[src/rtl/msp430_trace_fifo.sv]
// ---------------------------------------------------------------------------
// msp430_trace_fifo
//
// Execution-trace capture buffer for the MSP430 verification environment.
// Every dbg_clk edge it samples the core's observability strobes and records
// at most one tagged, timestamped entry (decode, IRQ or NMI) into a circular
// buffer. A monitor drains the buffer through a first-word-fall-through
// valid/ready port.
//
// Ports:
//   dbg_clk, dbg_rst      clock, synchronous active-high reset
//   en, cap_mask[2:0]     capture enable; per-event enables {nmi, irq, decode}
//   wrap                  full policy: 1 = overwrite oldest, 0 = drop newest
//   clr                   synchronous flush of contents and drop accounting
//   decode, pc, ir        instruction decode strobe with its pc / ir
//   irq_detect, irq_num   maskable IRQ taken and its vector number
//   nmi_detect            NMI taken
//   rd_valid, rd_ready    read handshake; pop when both are high
//   rd_type               01 decode, 10 irq, 11 nmi
//   rd_pc, rd_ir          captured pc / ir
//   rd_irq_num            captured irq_num (0 for decode and NMI entries)
//   rd_ts                 timestamp of the capture cycle
//   count                 occupancy
//   overflow              sticky lost-event flag
//   drop_cnt              saturating count of lost events
// ---------------------------------------------------------------------------
module msp430_trace_fifo #(
    parameter int DW    = 16,
    parameter int DEPTH = 16,
    parameter int TSW   = 16,
    parameter int IRQW  = 6
) (
    input  logic                       dbg_clk,
    input  logic                       dbg_rst,
    input  logic                       en,
    input  logic [2:0]                 cap_mask,
    input  logic                       wrap,
    input  logic                       clr,
    input  logic                       decode,
    input  logic [DW-1:0]              pc,
    input  logic [DW-1:0]              ir,
    input  logic                       irq_detect,
    input  logic                       nmi_detect,
    input  logic [IRQW-1:0]            irq_num,
    output logic                       rd_valid,
    input  logic                       rd_ready,
    output logic [1:0]                 rd_type,
    output logic [DW-1:0]              rd_pc,
    output logic [DW-1:0]              rd_ir,
    output logic [IRQW-1:0]            rd_irq_num,
    output logic [TSW-1:0]             rd_ts,
    output logic [$clog2(DEPTH):0]     count,
    output logic                       overflow,
    output logic [7:0]                 drop_cnt
);

    localparam int AW = $clog2(DEPTH);
    localparam int CW = AW + 1;

    localparam logic [1:0] TYPE_DECODE = 2'b01;
    localparam logic [1:0] TYPE_IRQ    = 2'b10;
    localparam logic [1:0] TYPE_NMI    = 2'b11;

    // Entry storage, one array per field
    logic [1:0]      mem_type   [DEPTH];
    logic [DW-1:0]   mem_pc     [DEPTH];
    logic [DW-1:0]   mem_ir     [DEPTH];
    logic [IRQW-1:0] mem_irq    [DEPTH];
    logic [TSW-1:0]  mem_ts     [DEPTH];

    logic [AW-1:0]   wr_ptr;
    logic [AW-1:0]   rd_ptr;
    logic [TSW-1:0]  ts;

    logic            nmi_q;
    logic            irq_q;
    logic            dec_q;
    logic            push;
    logic            full;
    logic            pop;
    logic            write;
    logic            lost_full;
    logic [1:0]      n_qual;
    logic [1:0]      losers;
    logic [2:0]      drop_add;
    logic [8:0]      drop_sum;
    logic [1:0]      push_type;
    logic [IRQW-1:0] push_irq;

    // Event qualification and priority selection (NMI > IRQ > decode).
    // Every qualified event that is not the pushed one is a loser and counts
    // as a lost event.
    always_comb begin
        nmi_q     = en & nmi_detect & cap_mask[2];
        irq_q     = en & irq_detect & cap_mask[1];
        dec_q     = en & decode     & cap_mask[0];
        push      = nmi_q | irq_q | dec_q;
        n_qual    = {1'b0, nmi_q} + {1'b0, irq_q} + {1'b0, dec_q};
        losers    = n_qual - {1'b0, push};
        push_type = TYPE_DECODE;
        push_irq  = '0;
        if (nmi_q) begin
            push_type = TYPE_NMI;
        end else if (irq_q) begin
            push_type = TYPE_IRQ;
            push_irq  = irq_num;
        end
    end

    // Buffer control. A push into a full buffer without a simultaneous pop
    // is lost unless wrap is set, in which case it replaces the oldest entry
    // (wr_ptr equals rd_ptr when full, so both pointers advance together).
    always_comb begin
        full      = (count == CW'(DEPTH));
        pop       = rd_valid & rd_ready;
        write     = push & ~clr & (~full | pop | wrap);
        lost_full = push & full & ~pop;
        drop_add  = {1'b0, losers} + {2'b00, lost_full};
        drop_sum  = {1'b0, drop_cnt} + {6'b000000, drop_add};
    end

    // First-word-fall-through read of the head entry
    always_comb begin
        rd_valid   = (count != '0);
        rd_type    = mem_type[rd_ptr];
        rd_pc      = mem_pc[rd_ptr];
        rd_ir      = mem_ir[rd_ptr];
        rd_irq_num = mem_irq[rd_ptr];
        rd_ts      = mem_ts[rd_ptr];
    end

    // Entry array write; contents need no reset since count gates validity
    always_ff @(posedge dbg_clk) begin
        if (write && !dbg_rst) begin
            mem_type[wr_ptr] <= push_type;
            mem_pc[wr_ptr]   <= pc;
            mem_ir[wr_ptr]   <= ir;
            mem_irq[wr_ptr]  <= push_irq;
            mem_ts[wr_ptr]   <= ts;
        end
    end

    // Pointers, occupancy, drop accounting and the free-running timestamp.
    // clr flushes everything except ts and suppresses capture that cycle.
    always_ff @(posedge dbg_clk) begin
        if (dbg_rst) begin
            ts       <= '0;
            wr_ptr   <= '0;
            rd_ptr   <= '0;
            count    <= '0;
            overflow <= 1'b0;
            drop_cnt <= '0;
        end else begin
            ts <= ts + TSW'(1);
            if (clr) begin
                wr_ptr   <= '0;
                rd_ptr   <= '0;
                count    <= '0;
                overflow <= 1'b0;
                drop_cnt <= '0;
            end else begin
                if (write) begin
                    wr_ptr <= wr_ptr + AW'(1);
                end
                if (pop || (write && full)) begin
                    rd_ptr <= rd_ptr + AW'(1);
                end
                if (write && !pop && !full) begin
                    count <= count + CW'(1);
                end else if (pop && !write) begin
                    count <= count - CW'(1);
                end
                if (drop_add != 3'd0) begin
                    overflow <= 1'b1;
                    drop_cnt <= (drop_sum > 9'd255) ? 8'd255 : drop_sum[7:0];
                end
            end
        end
    end

endmodule
[config.mk]
export PLATFORM = asap7
export DESIGN_NAME = msp430_trace_fifo
export DESIGN_NICKNAME = d
export VERILOG_FILES = /design/src/rtl/msp430_trace_fifo.sv
export SDC_FILE = /design/constraint.sdc
export NUM_CORES = 1
export LEC_CHECK = 0
export BUFFER_PORTS_ARGS = -buffer_cell BUFx2_ASAP7_75t_R
export CAP_MARGIN = 20
export CORE_MARGIN = 1
export CORE_UTILIZATION = 25
export CORNER = WC
export DETAILED_ROUTE_END_ITERATION = 6
export GPL_ROUTABILITY_DRIVEN = 0
export SLEW_MARGIN = 10
export SYNTH_ARGS = -nofsm -noshare
export SYNTH_HDL_FRONTEND = slang
export SYNTH_SLANG_ARGS = --single-unit
[constraint.sdc]
# times in ps, capacitances in fF
create_clock -name dbg_clk -period 1920 [get_ports dbg_clk]
set_clock_uncertainty 20 [all_clocks]
set_input_delay 192 -clock dbg_clk [delete_from_list [all_inputs] [get_ports dbg_clk]]
set_output_delay 192 -clock dbg_clk [all_outputs]
set_load 5 [all_outputs]
[asap7_excerpts/config.mk]
# Some lines of asap7/config.mk
# A value set with ?= is a default, which the design's own settings replace.
export DONT_USE_CELLS          = *x1p*_ASAP7* *xp*_ASAP7*
export DONT_USE_CELLS          += SDF* ICG*
export PLACE_DENSITY ?= 0.60
export MIN_ROUTING_LAYER       ?= M2
export MIN_CLK_ROUTING_LAYER   ?= M4
export MAX_ROUTING_LAYER       ?= M7
[asap7_excerpts/tech.lef]
# Some lines of asap7/lef/asap7_tech_1x_201209.lef
LAYER M1
  TYPE ROUTING ;
  DIRECTION VERTICAL ;
  PITCH 0.036 ;
  WIDTH 0.018 ;
END M1
LAYER M2
  TYPE ROUTING ;
  DIRECTION HORIZONTAL ;
  WIDTH 0.018 ;
  PITCH 0.045 0.036 ;
END M2
LAYER M3
  TYPE ROUTING ;
  DIRECTION VERTICAL ;
  PITCH 0.036 ;
  WIDTH 0.018 ;
END M3
LAYER M4
  TYPE ROUTING ;
  DIRECTION HORIZONTAL ;
  PITCH 0.048 ;
  WIDTH 0.024 ;
END M4
LAYER M5
  TYPE ROUTING ;
  DIRECTION VERTICAL ;
  PITCH 0.048 ;
  WIDTH 0.024 ;
END M5
LAYER M6
  TYPE ROUTING ;
  DIRECTION HORIZONTAL ;
  PITCH 0.064 ;
  WIDTH 0.032 ;
END M6
LAYER M7
  TYPE ROUTING ;
  DIRECTION VERTICAL ;
  PITCH 0.064 ;
  WIDTH 0.032 ;
  TYPE ROUTING ;
  DIRECTION VERTICAL ;
END M7
# Some lines of asap7/lef/asap7sc7p5t_28_R_1x_220121a.lef
SITE asap7sc7p5t
  CLASS CORE ;
  SIZE 0.054 BY 0.270 ;
END asap7sc7p5t
[asap7_excerpts/setRC.tcl]
# Some lines of asap7/setRC.tcl
# Resistance in kohm and capacitance in fF, per um of wire. Final timing uses extracted values instead.
set_layer_rc -layer M2 -resistance 4.62311E-02 -capacitance 1.84542E-01
set_layer_rc -layer M3 -resistance 3.63251E-02 -capacitance 1.53955E-01
set_layer_rc -layer M4 -resistance 2.03083E-02 -capacitance 1.89434E-01
set_layer_rc -layer M5 -resistance 1.93005E-02 -capacitance 1.71593E-01
set_layer_rc -layer M6 -resistance 1.18619E-02 -capacitance 1.76146E-01
set_layer_rc -layer M7 -resistance 1.25311E-02 -capacitance 1.47030E-01
set_wire_rc -signal -resistance 3.23151E-02 -capacitance 1.73323E-01
set_wire_rc -clock -resistance 5.13971E-02 -capacitance 1.44549E-01
[asap7_excerpts/cells.lib]
/* Excerpt of the cell library that the flow read, with its values unchanged. It holds, for a
   selection of cell families, the type with the most total area after synthesis. Some cells of the
   worst setup path after layout are included. Delay tables are given for some arcs of that path,
   cut to the rows and columns near its slews and loads. Where several tables fit an arc's edges,
   the slowest sets its delay; tables that set no delay on this path are left out. The other tables
   are samples, cut to their first index points. All files have the units and conditions of the
   first. Other cells, attributes and tables are omitted. */
/* asap7/lib/NLDM/asap7sc7p5t_AO_RVT_SS_nldm_211120.lib.gz */
library (asap7sc7p5t_AO_RVT_SS_nldm_211120) {
  delay_model : table_lookup;
  capacitive_load_unit (1,ff);
  leakage_power_unit : "1pW";
  time_unit : "1ps";
  voltage_unit : "1V";
  nom_temperature : 100;
  nom_voltage : 0.63;
  operating_conditions (PVT_0P63V_100C) {
    process : 1;
    temperature : 100;
    voltage : 0.63;
  }
  lu_table_template (delay_template_7x7_x1) {
    variable_1 : input_net_transition;
    variable_2 : total_output_net_capacitance;
  }
  cell (AO21x1_ASAP7_75t_R) {
    area : 0.08748;
    leakage_power () {
      value : 1595.57;
    }
    pin (Y) {
      direction : output;
      function : "(A1 * A2) + (B)";
      timing () {
        related_pin : "B";
        timing_sense : positive_unate;
        timing_type : combinational;
        when : "(!A1 * A2)";
        cell_fall (delay_template_7x7_x1) {
          index_1 ("10, 20, 40");
          index_2 ("0.72, 1.44");
          values ( \
            "32.5565, 37.1781", \
            "34.9007, 39.5338", \
            "39.6074, 44.2429" \
          );
        }
      }
    }
    pin (A1) {
      direction : input;
      capacitance : 0.514506;
      rise_capacitance : 0.514506;
      fall_capacitance : 0.50706;
    }
    pin (A2) {
      direction : input;
      capacitance : 0.528252;
      rise_capacitance : 0.528014;
      fall_capacitance : 0.528252;
    }
    pin (B) {
      direction : input;
      capacitance : 0.529141;
      rise_capacitance : 0.525341;
      fall_capacitance : 0.529141;
    }
  }
}
/* asap7/lib/NLDM/asap7sc7p5t_INVBUF_RVT_SS_nldm_220122.lib.gz */
library (asap7sc7p5t_INVBUF_RVT_SS_nldm_211120) {
  lu_table_template (delay_template_7x7_x1) {
    variable_1 : input_net_transition;
    variable_2 : total_output_net_capacitance;
  }
  cell (BUFx5_ASAP7_75t_R) {
    area : 0.11664;
    pin (Y) {
      direction : output;
      function : "A";
      timing () {
        related_pin : "A";
        timing_sense : positive_unate;
        timing_type : combinational;
        cell_rise (delay_template_7x7_x1) {
          index_1 ("160, 320");
          index_2 ("46.08, 92.16, 184.32");
          values ( \
            "129.812, 189.369, 308.003", \
            "154.519, 213.86, 332.492" \
          );
        }
      }
    }
    pin (A) {
      direction : input;
      capacitance : 0.587514;
      rise_capacitance : 0.58747;
      fall_capacitance : 0.587514;
    }
  }
}
/* asap7/lib/NLDM/asap7sc7p5t_OA_RVT_SS_nldm_211120.lib.gz */
library (asap7sc7p5t_OA_RVT_SS_nldm_211120) {
  lu_table_template (delay_template_7x7_x1) {
    variable_1 : input_net_transition;
    variable_2 : total_output_net_capacitance;
  }
  cell (OA211x2_ASAP7_75t_R) {
    area : 0.11664;
    leakage_power () {
      value : 2244.72;
    }
    pin (Y) {
      direction : output;
      function : "(A1 * B * C) + (A2 * B * C)";
      timing () {
        related_pin : "B";
        timing_sense : positive_unate;
        timing_type : combinational;
        when : "(A1 * A2 * C)";
        cell_fall (delay_template_7x7_x1) {
          index_1 ("20, 40, 80");
          index_2 ("1.44, 2.88");
          values ( \
            "57.5715, 63.7942", \
            "64.5959, 70.8144", \
            "79.7972, 85.8514" \
          );
        }
      }
    }
    pin (A1) {
      direction : input;
      capacitance : 0.452518;
      rise_capacitance : 0.450054;
      fall_capacitance : 0.452518;
    }
    pin (A2) {
      direction : input;
      capacitance : 0.481403;
      rise_capacitance : 0.481403;
      fall_capacitance : 0.480953;
    }
    pin (B) {
      direction : input;
      capacitance : 0.364942;
      rise_capacitance : 0.364942;
      fall_capacitance : 0.359935;
    }
    pin (C) {
      direction : input;
      capacitance : 0.375156;
      rise_capacitance : 0.375156;
      fall_capacitance : 0.368269;
    }
  }
}
/* asap7/lib/NLDM/asap7sc7p5t_SEQ_RVT_SS_nldm_220123.lib */
library (asap7sc7p5t_SEQ_RVT_SS_nldm_220123) {
  power_lut_template (passive_power_template_7x1) {
    variable_1 : input_transition_time;
  }
  cell (DFFHQNx1_ASAP7_75t_R) {
    area : 0.2916;
    leakage_power () {
      value : 3148.24;
    }
    pin (QN) {
      direction : output;
      function : "IQN";
    }
    pin (CLK) {
      direction : input;
      capacitance : 0.446638;
      rise_capacitance : 0.446567;
      fall_capacitance : 0.446638;
      internal_power () {
        when : "(!D * !QN)";
        fall_power (passive_power_template_7x1) {
          index_1 ("5, 10");
          values ( \
            "0.451302, 0.449199" \
          );
        }
      }
    }
    pin (D) {
      direction : input;
      capacitance : 0.524726;
      rise_capacitance : 0.524726;
      fall_capacitance : 0.518657;
    }
    ff (IQN,IQNN) {
      clocked_on : "CLK";
      next_state : "!D";
    }
  }
}
/* asap7/lib/NLDM/asap7sc7p5t_SIMPLE_RVT_SS_nldm_211120.lib.gz */
library (asap7sc7p5t_SIMPLE_RVT_SS_nldm_211120) {
  lu_table_template (delay_template_7x7_x1) {
    variable_1 : input_net_transition;
    variable_2 : total_output_net_capacitance;
  }
  cell (NAND2x1_ASAP7_75t_R) {
    area : 0.08748;
    leakage_power () {
      value : 1019.9;
    }
    pin (Y) {
      direction : output;
      function : "(!A) + (!B)";
      timing () {
        related_pin : "B";
        timing_sense : negative_unate;
        timing_type : combinational;
        cell_fall (delay_template_7x7_x1) {
          index_1 ("160, 320");
          index_2 ("0.72, 1.44");
          values ( \
            "28.3729, 38.0318", \
            "34.65, 47.8183" \
          );
        }
      }
    }
    pin (A) {
      direction : input;
      capacitance : 0.924899;
      rise_capacitance : 0.924899;
      fall_capacitance : 0.89242;
    }
    pin (B) {
      direction : input;
      capacitance : 0.924444;
      rise_capacitance : 0.924352;
      fall_capacitance : 0.924444;
    }
  }
}
* Cells and area after synthesis, for the excerpt's cell types
** Cells by type
- DFFHQNx1 :: number 938, area 273.521 um2
- AO21x1 :: number 709, area 62.023 um2
- NAND2x1 :: number 553, area 48.376 um2
- OA211x2 :: number 396, area 46.189 um2
- BUFx5 :: number 4, area 0.467 um2
- types not in the excerpt (35) :: number 2605, area 221.514 um2
- all cells :: number 5205, area 652.090 um2

* Slew, load and delay along the final worst setup path
Loads are pin plus wire capacitance. Wire resistance can move a delay away from a plain table lookup.
** Start of the path
- Path type :: register to output
- Clock arrival at the launching flip-flop :: 129.2 ps
** Arc by arc
- DFFHQNx3 :: timing arc CLK->QN, edges rise->rise, wire delay to the input 0.0 ps, input transition 21.0 ps, fanout 47, load 41.04 fF, arc delay 192.7 ps, arrival at the output 321.9 ps
- BUFx5 :: timing arc A->Y, edges rise->rise, wire delay to the input 16.1 ps, input transition 241.1 ps, fanout 68, load 59.14 fF, arc delay 147.3 ps, arrival at the output 485.3 ps
- BUFx6f :: timing arc A->Y, edges rise->rise, wire delay to the input 27.8 ps, input transition 213.0 ps, fanout 74, load 62.70 fF, arc delay 120.0 ps, arrival at the output 633.1 ps
- BUFx5 :: timing arc A->Y, edges rise->rise, wire delay to the input 18.7 ps, input transition 179.6 ps, fanout 72, load 58.81 fF, arc delay 134.3 ps, arrival at the output 786.0 ps
- NAND2x1 :: timing arc B->Y, edges rise->fall, wire delay to the input 32.4 ps, input transition 217.5 ps, fanout 1, load 0.49 fF, arc delay 27.2 ps, arrival at the output 845.6 ps
- OA211x2 :: timing arc C->Y, edges fall->fall, wire delay to the input 0.0 ps, input transition 41.7 ps, fanout 1, load 0.81 fF, arc delay 65.6 ps, arrival at the output 911.2 ps
- OR3x1 :: timing arc C->Y, edges fall->fall, wire delay to the input 0.1 ps, input transition 24.6 ps, fanout 1, load 0.44 fF, arc delay 45.0 ps, arrival at the output 956.3 ps
- OA211x2 :: timing arc B->Y, edges fall->fall, wire delay to the input 0.0 ps, input transition 20.5 ps, fanout 1, load 0.57 fF, arc delay 54.0 ps, arrival at the output 1010.3 ps
- AO21x1 :: timing arc B->Y, edges fall->fall, wire delay to the input 0.0 ps, input transition 27.1 ps, fanout 1, load 1.31 fF, arc delay 40.3 ps, arrival at the output 1050.7 ps
- BUFx2 :: timing arc A->Y, edges fall->fall, wire delay to the input 0.2 ps, input transition 24.3 ps, fanout 1, load 5.23 fF, arc delay 45.3 ps, arrival at the output 1096.1 ps
** End of the path
- Data arrival time :: 1096.7 ps
- Data required time :: 1708.0 ps
- Setup slack :: 611.3 ps

==> impl_metrics.py <==
metrics = {
    "status": {
        "status": "complete, no violations",
    },
    "routing": {
        "drt-initial-drc-count": 1034,
        "first_pass_iters": 4,
        "routedWlPerCell_um": 3.044,
        "drc": 0,
        "via_count": 45666,
        "wirelength_um": 16960,
        "via_per_inst": 8.197,
        "final_antenna_net_count": 0,
    },
    "logic_synthesis": {
        "postSynthAreaPerCell_um2": 0.1253,
        "synthesis.area_um2": 652.1,
        "synth_top_flop_cell": "DFFHQNx1",
        "async_flop_share_pct": 0,
        "ys_seq_area_share_pct": 41.95,
        "ys_ff_latch": 938,
        "ys_warn_count": 1,
        "synthesis.instances": 5205,
        "synth_cell_types": 40,
        "syn_nets": 5257,
    },
    "cells_and_area": {
        "drive_gt1_share_pct": 24.96,
        "fin_util_pct": 26.24,
        "finalNetCount": 5015,
        "final_cell_area_um2": 679.7,
        "num_antenna_cells": 0,
        "fillers": 10991,
        "synthToLayoutAreaGrowth_pct": 4.239,
    },
    "power": {
        "power_density_nw_per_um2": 1539,
        "combPwrFrac_pct": 11.5,
        "p_sw_share_pct": 22.84,
        "clkPwrFrac_pct": 41.3,
        "p_int_uw": 797.8,
        "leakage_uw": 9.349,
        "pwr-share-seq_pct": 47.2,
        "ir_drop_uv": 931.4,
        "power.net_switching_uw": 238.9,
    },
    "floorplanning": {
        "initial_core_util_pct": 25.17,
        "num_rows": 188,
        "die_h_um": 53.07,
        "ios": 121,
        "fp.dieW_um": 53.07,
        "core_area_um2": 2590,
        "fp.dieArea_um2": 2817,
    },
    "timing": {
        "tightest_slew_ps": 287.1,
        "worst_slack_ps": 611.3,
        "drv_slew": 0,
        "min_period_ps": 1309,
        "setup_tns_ps": 0,
        "finalSetupViolations": 0,
        "final_hold_viol_count": 0,
        "finalCritPeriodShare_pct": 68.16,
        "rsz0062_at_grt": "false",
        "maxSlewHeadroom_pct": 10.29,
        "max_freq_mhz": 764.1,
    },
    "worst_setup_path": {
        "cp.required_ps": 1708,
        "r2r_end": "mem_irq[13][3]",
        "path_class": "reg2out",
        "start_kind": "register",
        "end_kind": "primary output",
        "worstPathMaxFanout": 74,
        "cpMaxStageDelayCell": "DFFHQNx3",
        "cp_slowest_stage_delay_ps": 193,
        "reg2regPathDepth": 8,
        "r2r_start": "count[2]",
        "critical_path_arrival_ps": 1097,
        "crit_chain": "BUFx5 > BUFx6f > BUFx5 > NAND2x1 > OA211x2 > OR3x1 > OA211x2 > AO21x1 > BUFx2",
        "worst-r2r-setup-slack_ps": 997,
    },
    "clock_tree": {
        "tritoncts": "done",
        "cts_buffers": 53,
        "insertion_delay_ps": 132,
        "clkSinkCount": 938,
        "cts.clk_slew.worst_paths_ps": 21,
        "root_buffer": "BUFx16f",
        "clock_path_buffers": 3,
        "ctsHoldBuffers": 0,
        "cts.htree.levels": 2,
        "cts_setup_buffers": 0,
        "cts_resized": 0,
    },
    "worst_hold_path": {
        "min_from": "mem_ts[10][4]",
        "hold_path_class": "reg2reg",
        "min_to": "mem_ts[10][4]",
        "hold_path_depth": 1,
    },
    "global_route": {
        "overflow": 0,
        "grt_first_pass_wirelength_um": 24510,
        "track_usage_pct": 6.950,
        "grt_pass1_vias": 40023,
        "grt_max_degree": 98,
    },
    "place": {
        "dp_slack_ps": 787.0,
        "port_buffers": 120,
        "dp_hpwl_um": 9520,
        "dpl-instance-area_um2": 645.5,
    },
    "run": {
        "max_cap_violations": 0,
    },
}
-- layout make-up --
type	instances	area, um2	share of cell area, %
Timing Repair Buffer	205	20.05	2.949
Clock buffer	86	28.30	4.163
Sequential cell	938	273.6	40.26
Clock inverter	11	2.391	0.3518
Tap cell	566	16.50	2.428
Inverter	455	20.08	2.954
Multi-Input combinational cell	3310	318.8	46.90
-- layer usage --
| metal | GRT usage [%] | share of wire (%) | wire, um | up-vias |
|---|---|---|---|---|
| M7 | 0 | 0 | 0 | - |
| M6 | 0 | 0.0059 | 1 | 0 |
| M5 | 1.039 | 2.0 | 338 | 4 |
| M4 | 1.208 | 8.7 | 1482 | 197 |
| M3 | 14.26 | 48 | 8146 | 2402 |
| M2 | 17.13 | 41 | 6990 | 26144 |
| M1 | - | - | - | 16919 |
-- state kept, by name, summed over array words and instances (netlist names), named ones only --
signal,count
count,5
drop_cnt,8
mem_ir,256
mem_irq,96
mem_pc,256
mem_ts,256
mem_type,32
overflow,1
rd_ptr,4
ts,16
wr_ptr,4
-- through the flow --
step | power [uW] | instances | hold slack, ps
floorplan | 605.8 | 5205 | 54.45
global placement | 629.6 | 5464 | 56.17
detailed placement | 630.1 | 5464 | 57.07
CTS | 1050 | 5561 | 57.35
global route | 1070 | 5571 | 59.13
finish | 1046 | 5571 | 57.00
-- power by group through the flow --
stage | Sequential [uW] | Combinational (uW) | Clock, uW
2_1_floorplan | 507 | 98.8 | 0
6_report | 493 | 120 | 432
4_1_cts | 494 | 122 | 435
3_3_place_gp | 508 | 121 | 0
3_5_place_dp | 508 | 122 | 0
5_1_grt | 494 | 127 | 449
-- layout by cell type (no fill, tap or decap), types with 3 or more instances in the layout --
master    instances
AOI211x1          3
BUFx5            28
DFFHQNx3          4
OR3x1           149
NOR2x1          212
BUFx4f            9
AO21x1          709
INVx3             4
OR2x2            52
AND5x1            5
OA21x2          252
OA211x2         396
OAI21x1          62
DFFHQNx1        934
AND4x1            8
OR4x1            12
XNOR2x2           4
NAND2x1         553
NAND3x1           5
AND3x1          338
INVx1           451
BUFx6f           12
BUFx24           56
BUFx16f           9
OR5x1             5
AOI21x1         298
BUFx2           152
NOR3x1            7
BUFx10           11
AND2x2          222
INVx4             4
BUFx3            12
XOR2x2            5
-- worst max-delay path, delay by kind of cell (launching register included) --
kind	cells	cell delay, ps
AOI/OAI and AO/OA	3	160
DFF	1	193
and+or+nand+nor	2	72
buffers and inverters	4	447
-- cell families after synthesis --
logic type | after synthesis | synth area share (%)
flip-flops | 938 | 41.95
buffers and inverters | 957 | 9.169
AND/OR/NAND/NOR | 1574 | 21.43
adder cells (fa/ha/maj) | 3 | 0.08273
AO/OA/AOI/OAI | 1724 | 27.15
XOR/XNOR | 9 | 0.2214
-- synthesized netlist by cell type (4+ instances only) --
master / n / area, um2
BUFx4f: 4 / 0.4666
XOR2x2: 5 / 0.8019
AND4x1: 8 / 0.8165
OR4x1: 12 / 1.225
NAND3x1: 5 / 0.8019
NOR3x1: 7 / 1.123
AND3x1: 338 / 29.57
OR3x1: 149 / 13.03
OR2x2: 52 / 4.549
AO21x1: 709 / 62.02
BUFx5: 4 / 0.4666
OA21x2: 252 / 25.72
BUFx3: 57 / 4.986
BUFx2: 422 / 30.76
AND5x1: 5 / 0.5832
NOR2x1: 212 / 18.55
AND2x2: 222 / 19.42
BUFx12f: 9 / 2.362
NAND2x1: 553 / 48.38
DFFHQNx1: 938 / 273.5
OR5x1: 5 / 0.5832
AOI21x1: 298 / 34.76
OA211x2: 396 / 46.19
XNOR2x2: 4 / 0.6415
INVx1: 455 / 19.90
OAI21x1: 62 / 7.232
-- worst max-delay path by stage --
stage                         from       endpoint  slack, ps  depth (start not counted)
final                     register       rd_pc[8]        611                          9
after global routing      register  rd_irq_num[3]        579                          9
after CTS                 register  rd_irq_num[3]        626                          9
after detailed placement  register  rd_irq_num[3]        787                          9
after global placement    register  rd_irq_num[3]        790                          9
after floorplan           rd_ready    drop_cnt[1]       1193                         13
No activity file was read; power rests on OpenSTA's default activity.
